File: config.mk
export PLATFORM = ihp-sg13g2
export DESIGN_NAME = decode_hazard_scoreboard
export DESIGN_NICKNAME = d
export VERILOG_FILES = /design/src/rtl/decode_hazard_scoreboard.sv
export SDC_FILE = /design/constraint.sdc
export NUM_CORES = 1
export LEC_CHECK = 0
export ABC_AREA = 1
export ABC_CLOCK_PERIOD_IN_PS = 3500
export BUFFER_PORTS_ARGS = -buffer_cell sg13g2_buf_2
export CAP_MARGIN = 25
export CORE_ASPECT_RATIO = 1.2
export CORE_MARGIN = 30
export CORE_UTILIZATION = 55
export DETAILED_ROUTE_END_ITERATION = 8
export GPL_ROUTABILITY_DRIVEN = 0
export PLACE_DENSITY_LB_ADDON = 0.15
export SYNTH_ARGS = -nofsm -noshare
export SYNTH_HDL_FRONTEND = slang
export SYNTH_SLANG_ARGS = --single-unit
export TNS_END_PERCENT = 100
File: constraint.sdc
create_clock -name clk -period 3.5 [get_ports clk]
set_input_delay 1.05 -clock clk [delete_from_list [all_inputs] [get_ports clk]]
set_output_delay 1.05 -clock clk [all_outputs]
set_load 0.05 [all_outputs]
File: src/rtl/decode_hazard_scoreboard.sv
// RAW hazard scoreboard: in-order ring of pending rd writes; stall/issue are zero-latency comb, state visible next cycle.
// Backpressure: stall holds decode on a source/pending-rd match or when a writing instruction meets a full ring.
module decode_hazard_scoreboard #(
  parameter int REG_ADDR_W   = 5,
  parameter int NUM_SRC      = 2,
  parameter int MAX_INFLIGHT = 4,
  parameter int CNT_W        = $clog2(MAX_INFLIGHT + 1)
) (
  input  logic                          clk,
  input  logic                          rst,
  input  logic                          dec_valid,
  input  logic [REG_ADDR_W:0]           dec_rd_id,
  input  logic [NUM_SRC*REG_ADDR_W-1:0] dec_rs_id,
  input  logic [NUM_SRC-1:0]            dec_rs_used,
  output logic                          stall,
  output logic                          issue,
  input  logic                          wb_valid,
  input  logic                          flush,
  input  logic [CNT_W-1:0]              flush_keep,
  output logic [CNT_W-1:0]              count,
  output logic                          full,
  output logic                          empty,
  output logic [2**REG_ADDR_W-1:0]      busy_vec,
  output logic                          err_underflow
);

  localparam int PTR_W    = (MAX_INFLIGHT > 1) ? $clog2(MAX_INFLIGHT) : 1;
  localparam int NUM_REGS = 2**REG_ADDR_W;

  logic [REG_ADDR_W-1:0] rd_q [MAX_INFLIGHT];
  logic [REG_ADDR_W-1:0] rd_d [MAX_INFLIGHT];
  logic [PTR_W-1:0]      head_q, head_d, tail_q, tail_d;
  logic [CNT_W-1:0]      count_q, count_d;
  logic                  err_q, err_d;

  logic [MAX_INFLIGHT-1:0] ent_vld;
  logic [NUM_REGS-1:0]     busy;
  logic                    hazard, writes, is_full, is_empty, push, pop;
  logic [CNT_W-1:0]        cnt_pop, keep;
  logic [REG_ADDR_W-1:0]   rs;

  // Ring size need not be a power of two, so wrap explicitly.
  function automatic logic [PTR_W-1:0] wrap_add(input logic [PTR_W-1:0] ptr,
                                                input logic [CNT_W-1:0] inc);
    int s;
    s = int'(ptr) + int'(inc);
    if (s >= MAX_INFLIGHT) s = s - MAX_INFLIGHT;
    return PTR_W'(s);
  endfunction

  function automatic logic entry_live(input int idx, input logic [PTR_W-1:0] hd,
                                      input logic [CNT_W-1:0] cnt);
    int off;
    off = idx - int'(hd);
    if (off < 0) off = off + MAX_INFLIGHT;
    return off < int'(cnt);
  endfunction

  always_comb begin
    ent_vld = '0;
    busy    = '0;
    for (int i = 0; i < MAX_INFLIGHT; i++) begin
      ent_vld[i] = entry_live(i, head_q, count_q);
      if (ent_vld[i]) busy[rd_q[i]] = 1'b1;
    end
  end

  // Busy bits come from registered entries only: a same-cycle writeback never unblocks.
  always_comb begin
    hazard = 1'b0;
    rs     = '0;
    for (int s = 0; s < NUM_SRC; s++) begin
      rs = dec_rs_id[s*REG_ADDR_W +: REG_ADDR_W];
      if (dec_rs_used[s] && (rs != '0) && busy[rs]) hazard = 1'b1;
    end
  end

  assign writes   = dec_rd_id[REG_ADDR_W] && (dec_rd_id[REG_ADDR_W-1:0] != '0);
  assign is_full  = (count_q == CNT_W'(MAX_INFLIGHT));
  assign is_empty = (count_q == '0);
  assign stall    = dec_valid && (hazard || (writes && is_full));
  assign issue    = dec_valid && !stall && !flush;
  assign push     = issue && writes;
  assign pop      = wb_valid && !is_empty;

  always_comb begin
    rd_d    = rd_q;
    head_d  = pop ? wrap_add(head_q, CNT_W'(1)) : head_q;
    cnt_pop = count_q - CNT_W'(pop);
    keep    = (flush_keep < cnt_pop) ? flush_keep : cnt_pop;
    tail_d  = tail_q;
    count_d = count_q;
    err_d   = err_q || (wb_valid && is_empty);
    if (flush) begin
      tail_d  = wrap_add(head_d, keep);
      count_d = keep;
    end else begin
      if (push) begin
        rd_d[tail_q] = dec_rd_id[REG_ADDR_W-1:0];
        tail_d       = wrap_add(tail_q, CNT_W'(1));
      end
      count_d = cnt_pop + CNT_W'(push);
    end
  end

  always_ff @(posedge clk) begin
    if (rst) begin
      head_q  <= '0;
      tail_q  <= '0;
      count_q <= '0;
      err_q   <= 1'b0;
      for (int i = 0; i < MAX_INFLIGHT; i++) rd_q[i] <= '0;
    end else begin
      head_q  <= head_d;
      tail_q  <= tail_d;
      count_q <= count_d;
      err_q   <= err_d;
      rd_q    <= rd_d;
    end
  end

  assign count         = count_q;
  assign full          = is_full;
  assign empty         = is_empty;
  assign busy_vec      = busy;
  assign err_underflow = err_q;

endmodule

==> reports/results.tsv, run 1 <==
metric	value	unit
root_buffer	buf_4	
antenna_left	0	
yosysMostFrequentCell	nand2_1	
yosys.area.top_type	dfrbpq_1	
coreArea	12500	sq um
syn2layout_area_growth	10.0	%
timing.rr.start	count[0]$_SDFF_PP0_	
min_path_cells	2	
grtUsageTotal	0.0854	
synth_compound_area_frac	0.0897	
tns	0	ns
place_ws	0.148	ns
cts_buffers	5	
drv_fanout	0	
layout_setup_ws	0.158	ns
cts_tree	done	
worstPathArrival	2.29	ns
synth.distinct_cells	29	
clk_pin_slew	0.05	ns
hp-class	flop to flop	
finalWirelength	19400	um
n_antenna_cell	0	
die_w	164	um
cpMaxStageDelayCell	buf_2	
final_max_slew_viol_count	0	
grt_max_degree	9	
first_pass_iters	4	
crit_path_max_fanout	8	
taps	0	
rr_worst_depth	23	
htreeDepth	2	
clkSinkCount	28	
pin_count	66	
relSlewSlack	0.839	
fin_crit_sh	0.955	
path_cells	buf_2 > inv_1 > nor2_2 > inv_1 > a21oi_1 > nor3_1 > nand2_1 > nand3_1 > nand3_1 > nand2_2 > nand2_2 > nor3_2 > buf_2	
finalSetupViolCount	0	
critPathRequiredTime	2.45	ns
synth_common_cells	167 x nand2_1, 91 x nor2_1, 84 x inv_1	
yosys-top-cells-area	dfrbpq_1 19%, nand2_1 17%, nand3_1 10%	
cellPowerDensity	97.4	nW/um^2
drt_iter0_drc	326	
synth_comb_area_leader	simple AND/OR/NAND/NOR gates	
synth_seq_cells	28	
cap_violations	0	
die_area	30300	sq um
grt_pass1_vias	4658	
ir_drop	2.36	mV
hpwl	16700	um
synth_area	7140	sq um
worstSetupPathType	input pin to output port	
clkLatencyLatePin	0.20	ns
wl_per_cell	24.3	um
yosysSeqAreaShare	0.192	
fmax	299	MHz
antenna_found_initial	0	
reg2reg_to	rd_q[0]$_SDFFE_PP0P_	
status	finished clean	
fin_area	7850	sq um
leakagePower	312	nW
drive_gt1_frac	0.213	
placed_area	7780	sq um
crit_path_start_kind	input pin	
synthSimpleGateAreaFrac	0.596	
io_buffers	65	
min_period	3.34	ns
r2r_slack	0.81	ns
synthCells	704	
tightest_slew	0.403	ns
end_kind	output port	
yosys.area_share.xor_xnor	0.0102	
postCtsSetupBuffers	0	
ys.flop_type	dfrbpq_1	
yosysTopAreaCellShare	0.192	
gr-total-overflow	0	
synth_area_per_cell	10.1	sq um
grt_pass1_wl	29500	um
post-route-drc-count	0	
fin_skew	0.00768	ns
grt_setup_unrepaired	no	
hold_violations	0	
yosysWarnings	1	
start_util	0.569	
critical-path-max-stage-delay	0.19	ns
die_h	185	um
n_fill_cell	787	
clk_path_buf_depth	2	
rows	32	
min_from	err_underflow$_SDFF_PP0_	
dr_total_vias	4904	
min_to	err_underflow$_SDFF_PP0_	
synth_mux_area_frac	0	
viasPerCell	6.13	
fin_nets	828	
metrics by stage:
| stage | util | hold slack (ns) | total power, mW | instances |
|---|---|---|---|---|
| 6_report | 0.626 | 0.290 | 0.765 | 800 |
| 2_1_floorplan | - | 0.321 | 0.604 | 731 |
| 4_1_cts | 0.626 | 0.291 | 0.766 | 800 |
| 3_3_place_gp | 0.620 | 0.273 | 0.642 | 795 |
| 3_5_place_dp | 0.620 | 0.278 | 0.646 | 795 |
| 5_1_grt | 0.626 | 0.322 | 0.797 | 800 |
sequential cells by signal, indices dropped and copies added, names as in the netlist:
name           cells
head_q             2
rd_q              20
err_underflow      1
tail_q             2
count              3
cell type report:
class	instances	area [sq um]	area share
clock buffers	5	72.6	0.00924
repair buffers	80	699	0.0890
tie cells	28	203	0.0259
flip-flops and latches	28	1370	0.175
inverters	94	533	0.0679
multi-input cells	565	4970	0.633
cell usage in the layout (no fill, tap or decap), types with 2 or more instances in the layout:
master	synthesis	routed
nor3_1	33	33
xnor2_1	4	4
nand3_1	79	79
and2_1	3	3
buf_4	5	5
a21oi_1	40	40
buf_2	0	65
nand2_2	36	36
dfrbpq_1	28	28
nor3_2	5	5
nor2b_2	19	19
buf_1	6	15
a22oi_1	5	5
nand2_1	167	167
a21oi_2	6	6
nor2_1	91	90
o21ai_1	15	15
inv_2	9	9
nor2b_1	20	20
inv_1	84	84
nor2_2	23	24
nand4_1	14	14
nand2b_1	2	2
tiehi	1	28
where the power goes:
group	switching, mW	internal [mW]
clock	0.0680	0.0530
sequential	0.0100	0.445
combinational	0.129	0.0597
total	0.207	0.558
cell families after synthesis:
group,Yosys count
simple gates,494
buf+inv,110
compound gates,66
flops,28
xor+xnor,5
other cells,1
worst max path at each step:
stage	startpoint	endpoint	slack, ns	depth (start not counted)
detailed placement	dec_rs_id[5]	stall	0.15	16
floorplan	dec_rs_id[0]	stall	0.10	12
global route	dec_rs_id[0]	issue	0.05	12
global placement	dec_rs_id[5]	stall	0.22	15
finish	dec_rs_id[5]	issue	0.16	13
CTS	dec_rs_id[5]	stall	0.15	16
critical path: cells and delay by family:
kind / cells / cell delay, ns
AO/OA/AOI/OAI: 1 / 0.04
AND/OR/NAND/NOR: 8 / 0.72
buffers and inverters: 4 / 0.47
layer usage:
layer   up-vias  routed length [um]  track usage
Metal1     2428                   -            -
Metal5        -                   0            0
Metal3      290                7960        0.122
Metal4        0                2050       0.0103
Metal2     2186                9410        0.221
timing repair:
action,in CTS,in global routing
endpoints found under the setup margin,0,2
hold buffers,0,0
resized for setup,0,1
(Power assumes the default switching activity.)
==> inputs of run 2 (changes only) <==
--- a/config.mk
+++ b/config.mk
@@ -7,12 +7,12 @@
 export LEC_CHECK = 0
 export ABC_AREA = 1
 export ABC_CLOCK_PERIOD_IN_PS = 3500
-export BUFFER_PORTS_ARGS = -buffer_cell sg13g2_buf_2
 export CAP_MARGIN = 25
 export CORE_ASPECT_RATIO = 1.2
 export CORE_MARGIN = 30
 export CORE_UTILIZATION = 55
 export DETAILED_ROUTE_END_ITERATION = 8
+export DONT_BUFFER_PORTS = 1
 export GPL_ROUTABILITY_DRIVEN = 0
 export PLACE_DENSITY_LB_ADDON = 0.15
 export SYNTH_ARGS = -nofsm -noshare
==> reports/results.tsv, run 2 (synthesis results as in run 1) <==
metric	value	unit	change
leakagePower	339	nW	+8.6%
root_buffer	buf_4		
cp_top_family	simple AND/OR/NAND/NOR gates		
grt_pass1_vias	4312		-7.4%
use_metal4	0.0120		+0.00179
antenna_found_initial	0		unchanged
cellPowerDensity	101	nW/um^2	+3.8%
syn2layout_area_growth	2.54	%	
fin_area	7320	sq um	-6.8%
fin_util	0.584		-0.0425
viasPerCell	6.34		+3.4%
fin_crit_sh	0.935		-0.0194
worstSetupPathType	flop to output port		
cts.repair.resized	0		unchanged
crit_top_cell	nand2_1		
path_cells	buf_1 > nor2_2 > nand2_2 > nand2_1 > nor2_1 > a21oi_1 > nand2_2 > nand2_1 > nor2b_1 > nand2_1 > nand3_1 > nand3_1 > nand2_1 > nor2b_2 > nor3_2 > buf_2		
die_area	30300	sq um	unchanged
drt_iter0_drc	422		+29%
hpwl	16000	um	-3.9%
htreeDepth	2		unchanged
largest_register_ffs	20		unchanged
crit_path_start_kind	flop		
cts_tree	done		
critPathRequiredTime	2.45	ns	about the same
clkLatencyLatePin	0.20	ns	about the same
finalWirelength	18700	um	-3.7%
fmax	305	MHz	+2.1%
dr_total_vias	4702		-4.1%
hp-class	flop to flop		
placed_area	7250	sq um	-6.8%
grt_pass1_wl	27900	um	-5.6%
grt_max_degree	16		+7
tns	0	ns	unchanged
post-route-drc-count	0		unchanged
start_util	0.569		unchanged
drv_fanout	0		unchanged
end_kind	output port		
critical-path-max-stage-delay	0.23	ns	+0.04 ns
taps	0		unchanged
n_antenna_cell	0		unchanged
postCtsSetupBuffers	0		unchanged
coreArea	12500	sq um	unchanged
cap_violations	0		unchanged
grtUsageTotal	0.0816		-0.00378
fin_skew	0.00468	ns	-0.00300 ns
hold_violations	0		unchanged
hold_buffers	0		unchanged
layout.cells.non_filler	742		-7.2%
crit_path_max_fanout	6		-2
first_pass_iters	5		+1
placed_cells	737		-7.3%
die_w	164	um	unchanged
clk_path_buf_depth	2		unchanged
gr-total-overflow	0		unchanged
clkSinkCount	28		unchanged
fin_nets	770		-7.0%
busiest_layer	Metal2		
tightest_slew	0.513	ns	+0.110 ns
n_fill_cell	804		+2.2%
die_h	185	um	unchanged
cpMaxStageDelayCell	nand2_2		
grt_setup_unrepaired	no		
final_max_slew_viol_count	0		unchanged
final_common_cell	nand2_1		
pin_count	66		unchanged
final_cell_mix	167 x nand2_1, 91 x nor2_1, 84 x inv_1, 79 x nand3_1, 40 x a21oi_1		
metal3_usage	0.119		-0.00327
regMostFlops	rd_q		
drive_gt1_frac	0.143		-0.0696
finalSetupViolCount	0		unchanged
wl_per_cell	25.2	um	+3.8%
worstPathArrival	2.22	ns	-0.07 ns
timing.hold.ws	0.362	ns	+0.0720 ns
io_buffers	0		-100%
min_period	3.27	ns	-0.0680 ns
antenna_left	0		unchanged
cp_num_buf_inv	2		-2
relSlewSlack	0.796		-0.0438
clk_pin_slew	0.05	ns	about the same
cts_buffers	5		unchanged
ir_drop	1.86	mV	-21%
rows	32		unchanged
status	finished clean		
grtUsagemetal2	0.206		-0.0147
==> run 2: per-stage QoR <==
stage                     power [mW]  setup WS, ns
after CTS                      0.742         0.230
after global routing           0.772        0.0336
final                          0.740         0.226
after detailed placement       0.622         0.276
after floorplan                0.604         0.101
after global placement         0.619         0.322
==> run 2: per-layer routing <==
layer	up-vias	wire length (um)	part of all wire
Metal5	-	40	0.0021
Metal4	7	2170	0.12
Metal3	286	7780	0.42
Metal2	2106	8710	0.47
Metal1	2303	-	-
==> run 2: report_power, final <==
group / internal [mW] / switching (mW)
logic: 0.0480 / 0.113
clock network: 0.0530 / 0.0689
registers: 0.445 / 0.0116
total: 0.546 / 0.194
==> run 2: final cells by class <==
| type | count | area (sq um) | share of cell area |
|---|---|---|---|
| multi-input cells | 565 | 4970 | 0.679 |
| inverters | 94 | 533 | 0.0729 |
| repair buffers | 22 | 169 | 0.0231 |
| flip-flops and latches | 28 | 1370 | 0.187 |
| clock buffers | 5 | 72.6 | 0.00992 |
| tie cells | 28 | 203 | 0.0278 |
==> run 2: worst paths after layout <==
check | from | end | slack, ns | depth (start not counted)
worst min register to register | tail_q[0]$_SDFFE_PP0P_ | tail_q[0]$_SDFFE_PP0P_ | 0.36 | 2
worst min-delay path | tail_q[0]$_SDFFE_PP0P_ | tail_q[0]$_SDFFE_PP0P_ | 0.36 | 2
worst max register to register | count[2]$_SDFF_PP0_ | rd_q[0]$_SDFFE_PP0P_ | 0.59 | 22
worst max-delay path | count[2]$_SDFF_PP0_ | issue | 0.23 | 16
==> run 2: worst reg2reg max path: stages (launching register included) <==
cell	delay, ns
dfrbpq_1	0.20
buf_1	0.21
nor2_2	0.17
nand2_2	0.13
nand2_1	0.14
nor2_1	0.07
a21oi_1	0.15
nand2_2	0.23
nand2_1	0.07
nor2b_1	0.10
nand2_1	0.05
nand3_1	0.05
nand3_1	0.08
nand2_1	0.05
nor2b_2	0.05
nor3_2	0.09
buf_2	0.18
nand2_2	0.14
nor2_2	0.16
buf_1	0.19
nand2_2	0.12
nand2_1	0.06
nor2b_2	0.09
==> inputs of run 3 (changes only) <==
--- a/config.mk
+++ b/config.mk
@@ -5,7 +5,6 @@
 export SDC_FILE = /design/constraint.sdc
 export NUM_CORES = 1
 export LEC_CHECK = 0
-export ABC_AREA = 1
 export ABC_CLOCK_PERIOD_IN_PS = 3500
 export CAP_MARGIN = 25
 export CORE_ASPECT_RATIO = 1.2
==> reports/results.tsv, run 3 <==
metric	value	unit	change
status	finished clean		
hold_violations	0		unchanged
timing.hold.ws	0.425	ns	+0.0624 ns
critPathRequiredTime	2.45	ns	about the same
yosys.area.top_type	dfrbpq_1		
ir_drop	1.59	mV	-15%
finalWirelength	20900	um	+12%
min_period	3.45	ns	+0.174 ns
grt_pass1_vias	4459		+3.4%
fin_crit_sh	0.985		+0.0498
ys.flop_type	dfrbpq_1		
synth_area	7320	sq um	+2.6%
htreeDepth	2		unchanged
layout_setup_ws	0.0516	ns	-0.174 ns
wl_metal3	8520	um	+9.5%
n_antenna_cell	0		unchanged
largest_register_ffs	20		unchanged
n_fill_cell	745		-7.3%
tightest_slew	0.555	ns	+0.0418 ns
clkSinkCount	28		unchanged
syn2layout_area_growth	11.5	%	
leakagePower	334	nW	-1.6%
worstPathArrival	2.40	ns	+0.18 ns
fin_area	8160	sq um	+12%
wirelength_metal2	9680	um	+11%
wl_per_cell	29.9	um	+19%
grt_setup_unrepaired	yes		
first_pass_iters	5		unchanged
cts_buffers	5		unchanged
yosysSeqAreaShare	0.187		-0.00485
finalSetupViolCount	0		unchanged
cpMaxStageDelayCell	a221oi_1		
synth_area_per_cell	12.2	sq um	+21%
path_cells	a221oi_1 > nor3_2 > buf_1 > nand2_1 > nand4_1 > mux2_1 > a221oi_1 > o21ai_1 > a221oi_1 > a21oi_2 > nor3_2 > nor2b_2 > buf_8		
drv_fanout	0		unchanged
place_ws	0.118	ns	-0.159 ns
wl_metal4	2720	um	+25%
crit_path_start_kind	flop		
yosysWarnings	1		unchanged
grtUsageTotal	0.0869		+0.00522
pin_count	66		unchanged
grt_pass1_wl	30200	um	+8.4%
root_buffer	buf_4		
die_h	186	um	+0.87%
final_max_slew_viol_count	0		unchanged
synth_seq_cells	28		unchanged
io_buffers	0		unchanged
regMostFlops	rd_q		
rows	33		+3.1%
hold_buffers	0		unchanged
viasPerCell	7.18		+13%
dr_total_vias	5033		+7.0%
final_common_cell	buf_1		
final_cell_mix	115 x buf_1, 57 x nor2_1, 43 x o21ai_1, 42 x nand2_1, 41 x nand4_1		
antenna_found_initial	0		unchanged
taps	0		unchanged
fin_nets	726		-5.7%
cellPowerDensity	82.0	nW/um^2	-19%
synth_common_cells	57 x nor2_1, 44 x buf_1, 43 x o21ai_1		
hp-class	flop to flop		
grt_max_degree	34		+18
clk_pin_slew	0.05	ns	about the same
coreArea	13100	sq um	+4.1%
yosysTopAreaCellShare	0.187		-0.00485
die_area	30800	sq um	+1.7%
die_w	165	um	+0.82%
p_total	0.669	mW	-9.5%
yosysMostFrequentCell	nor2_1		
gr-total-overflow	0		unchanged
r2r_slack	0.08	ns	-0.51 ns
antenna_left	0		unchanged
drt_iter0_drc	461		+9.2%
fmax	290	MHz	-5.1%
post-route-drc-count	0		unchanged
cts_tree	done		
crit_path_max_fanout	7		+1
fin_skew	0.00540	ns	+0.000721 ns
synth.distinct_cells	34		+17%
fin_util	0.625		+0.0418
crit_top_cell	a221oi_1		
hpwl	16900	um	+5.8%
relSlewSlack	0.779		-0.0167
clkLatencyLatePin	0.20	ns	about the same
end_kind	output port		
placed_area	7570	sq um	+4.5%
clk_path_buf_depth	2		unchanged
synthCells	598		-15%
critical-path-max-stage-delay	0.26	ns	+0.03 ns
yosys-top-cells-area	dfrbpq_1 19%, mux2_1 8.9%, or4_1 6.3%		
cap_violations	0		unchanged
start_util	0.561		-0.00813
drive_gt1_frac	0.0656		-0.0772
worstSetupPathType	flop to output port		
run 3: cell types whose count changed after synthesis, moves of 27 or more:
cell and delta:
nor2_1 -34, o21ai_1 +28, mux2_1 +36, nand2_2 -36, inv_1 -60, or4_1 +32, nand4_1 +27, nand3_1 -51
buf_1 +38, nand2_1 -125
run 3: worst paths after layout:
kind,start,end,cells past startpoint
worst min register to register,rd_q[0]$_SDFFE_PP0P_,rd_q[0]$_SDFFE_PP0P_,3
worst max register to register,head_q[0]$_SDFF_PP0_,rd_q[17]$_SDFFE_PP0P_,24
worst min-delay path,rd_q[0]$_SDFFE_PP0P_,rd_q[0]$_SDFFE_PP0P_,3
worst max-delay path,head_q[0]$_SDFF_PP0_,issue,13
run 3: cell families after synthesis:
logic type,Yosys count,synth area share
multiplexers,42,0.120
XOR/XNOR,5,0.00991
AO/OA/AOI/OAI,90,0.127
buffers and inverters,89,0.103
flip-flops,28,0.187
AND/OR/NAND/NOR,343,0.451
other,1,0.000991
run 3: per-stage QoR:
step	instances	setup TNS (ns)
6_report	701	0
5_1_grt	701	-1.05
4_1_cts	662	0
3_5_place_dp	645	0
3_3_place_gp	645	0
2_1_floorplan	625	-0.246
run 3: layer usage:
metal | global-route usage | part of all wire | vias up
Metal1 | - | - | 2361
Metal2 | 0.226 | 0.46 | 2329
Metal3 | 0.121 | 0.41 | 338
Metal4 | 0.0137 | 0.13 | 5
Metal5 | 0 | 0.00072 | -
run 3: worst max-delay path: cells and delay by family, from the launching register on:
kind / cells / cell delay, ns
AO/OA/AOI/OAI: 5 / 0.91
buffers and inverters: 2 / 0.25
flip-flops: 1 / 0.22
multiplexers: 1 / 0.17
AND/OR/NAND/NOR: 5 / 0.67
run 3: power by group:
part | internal (mW) | switching (mW)
combinational | 0.0449 | 0.0519
sequential | 0.437 | 0.00517
clock | 0.0625 | 0.0671
total | 0.545 | 0.124
run 3: cell type report:
cell class,instances,area (sq um),area share
timing repair buffer,133,1120,0.137
sequential,28,1380,0.169
clock buffer,8,94.3,0.0116
inverter,24,131,0.0160
tie,28,203,0.0249
multi-input combinational,480,5230,0.641
run 3: timing repair:
item                       4_1_cts  5_1_grt
pin swaps                        7       27
setup endpoints to repair        2        2
gates resized for setup          3       25
setup buffers                    9       39
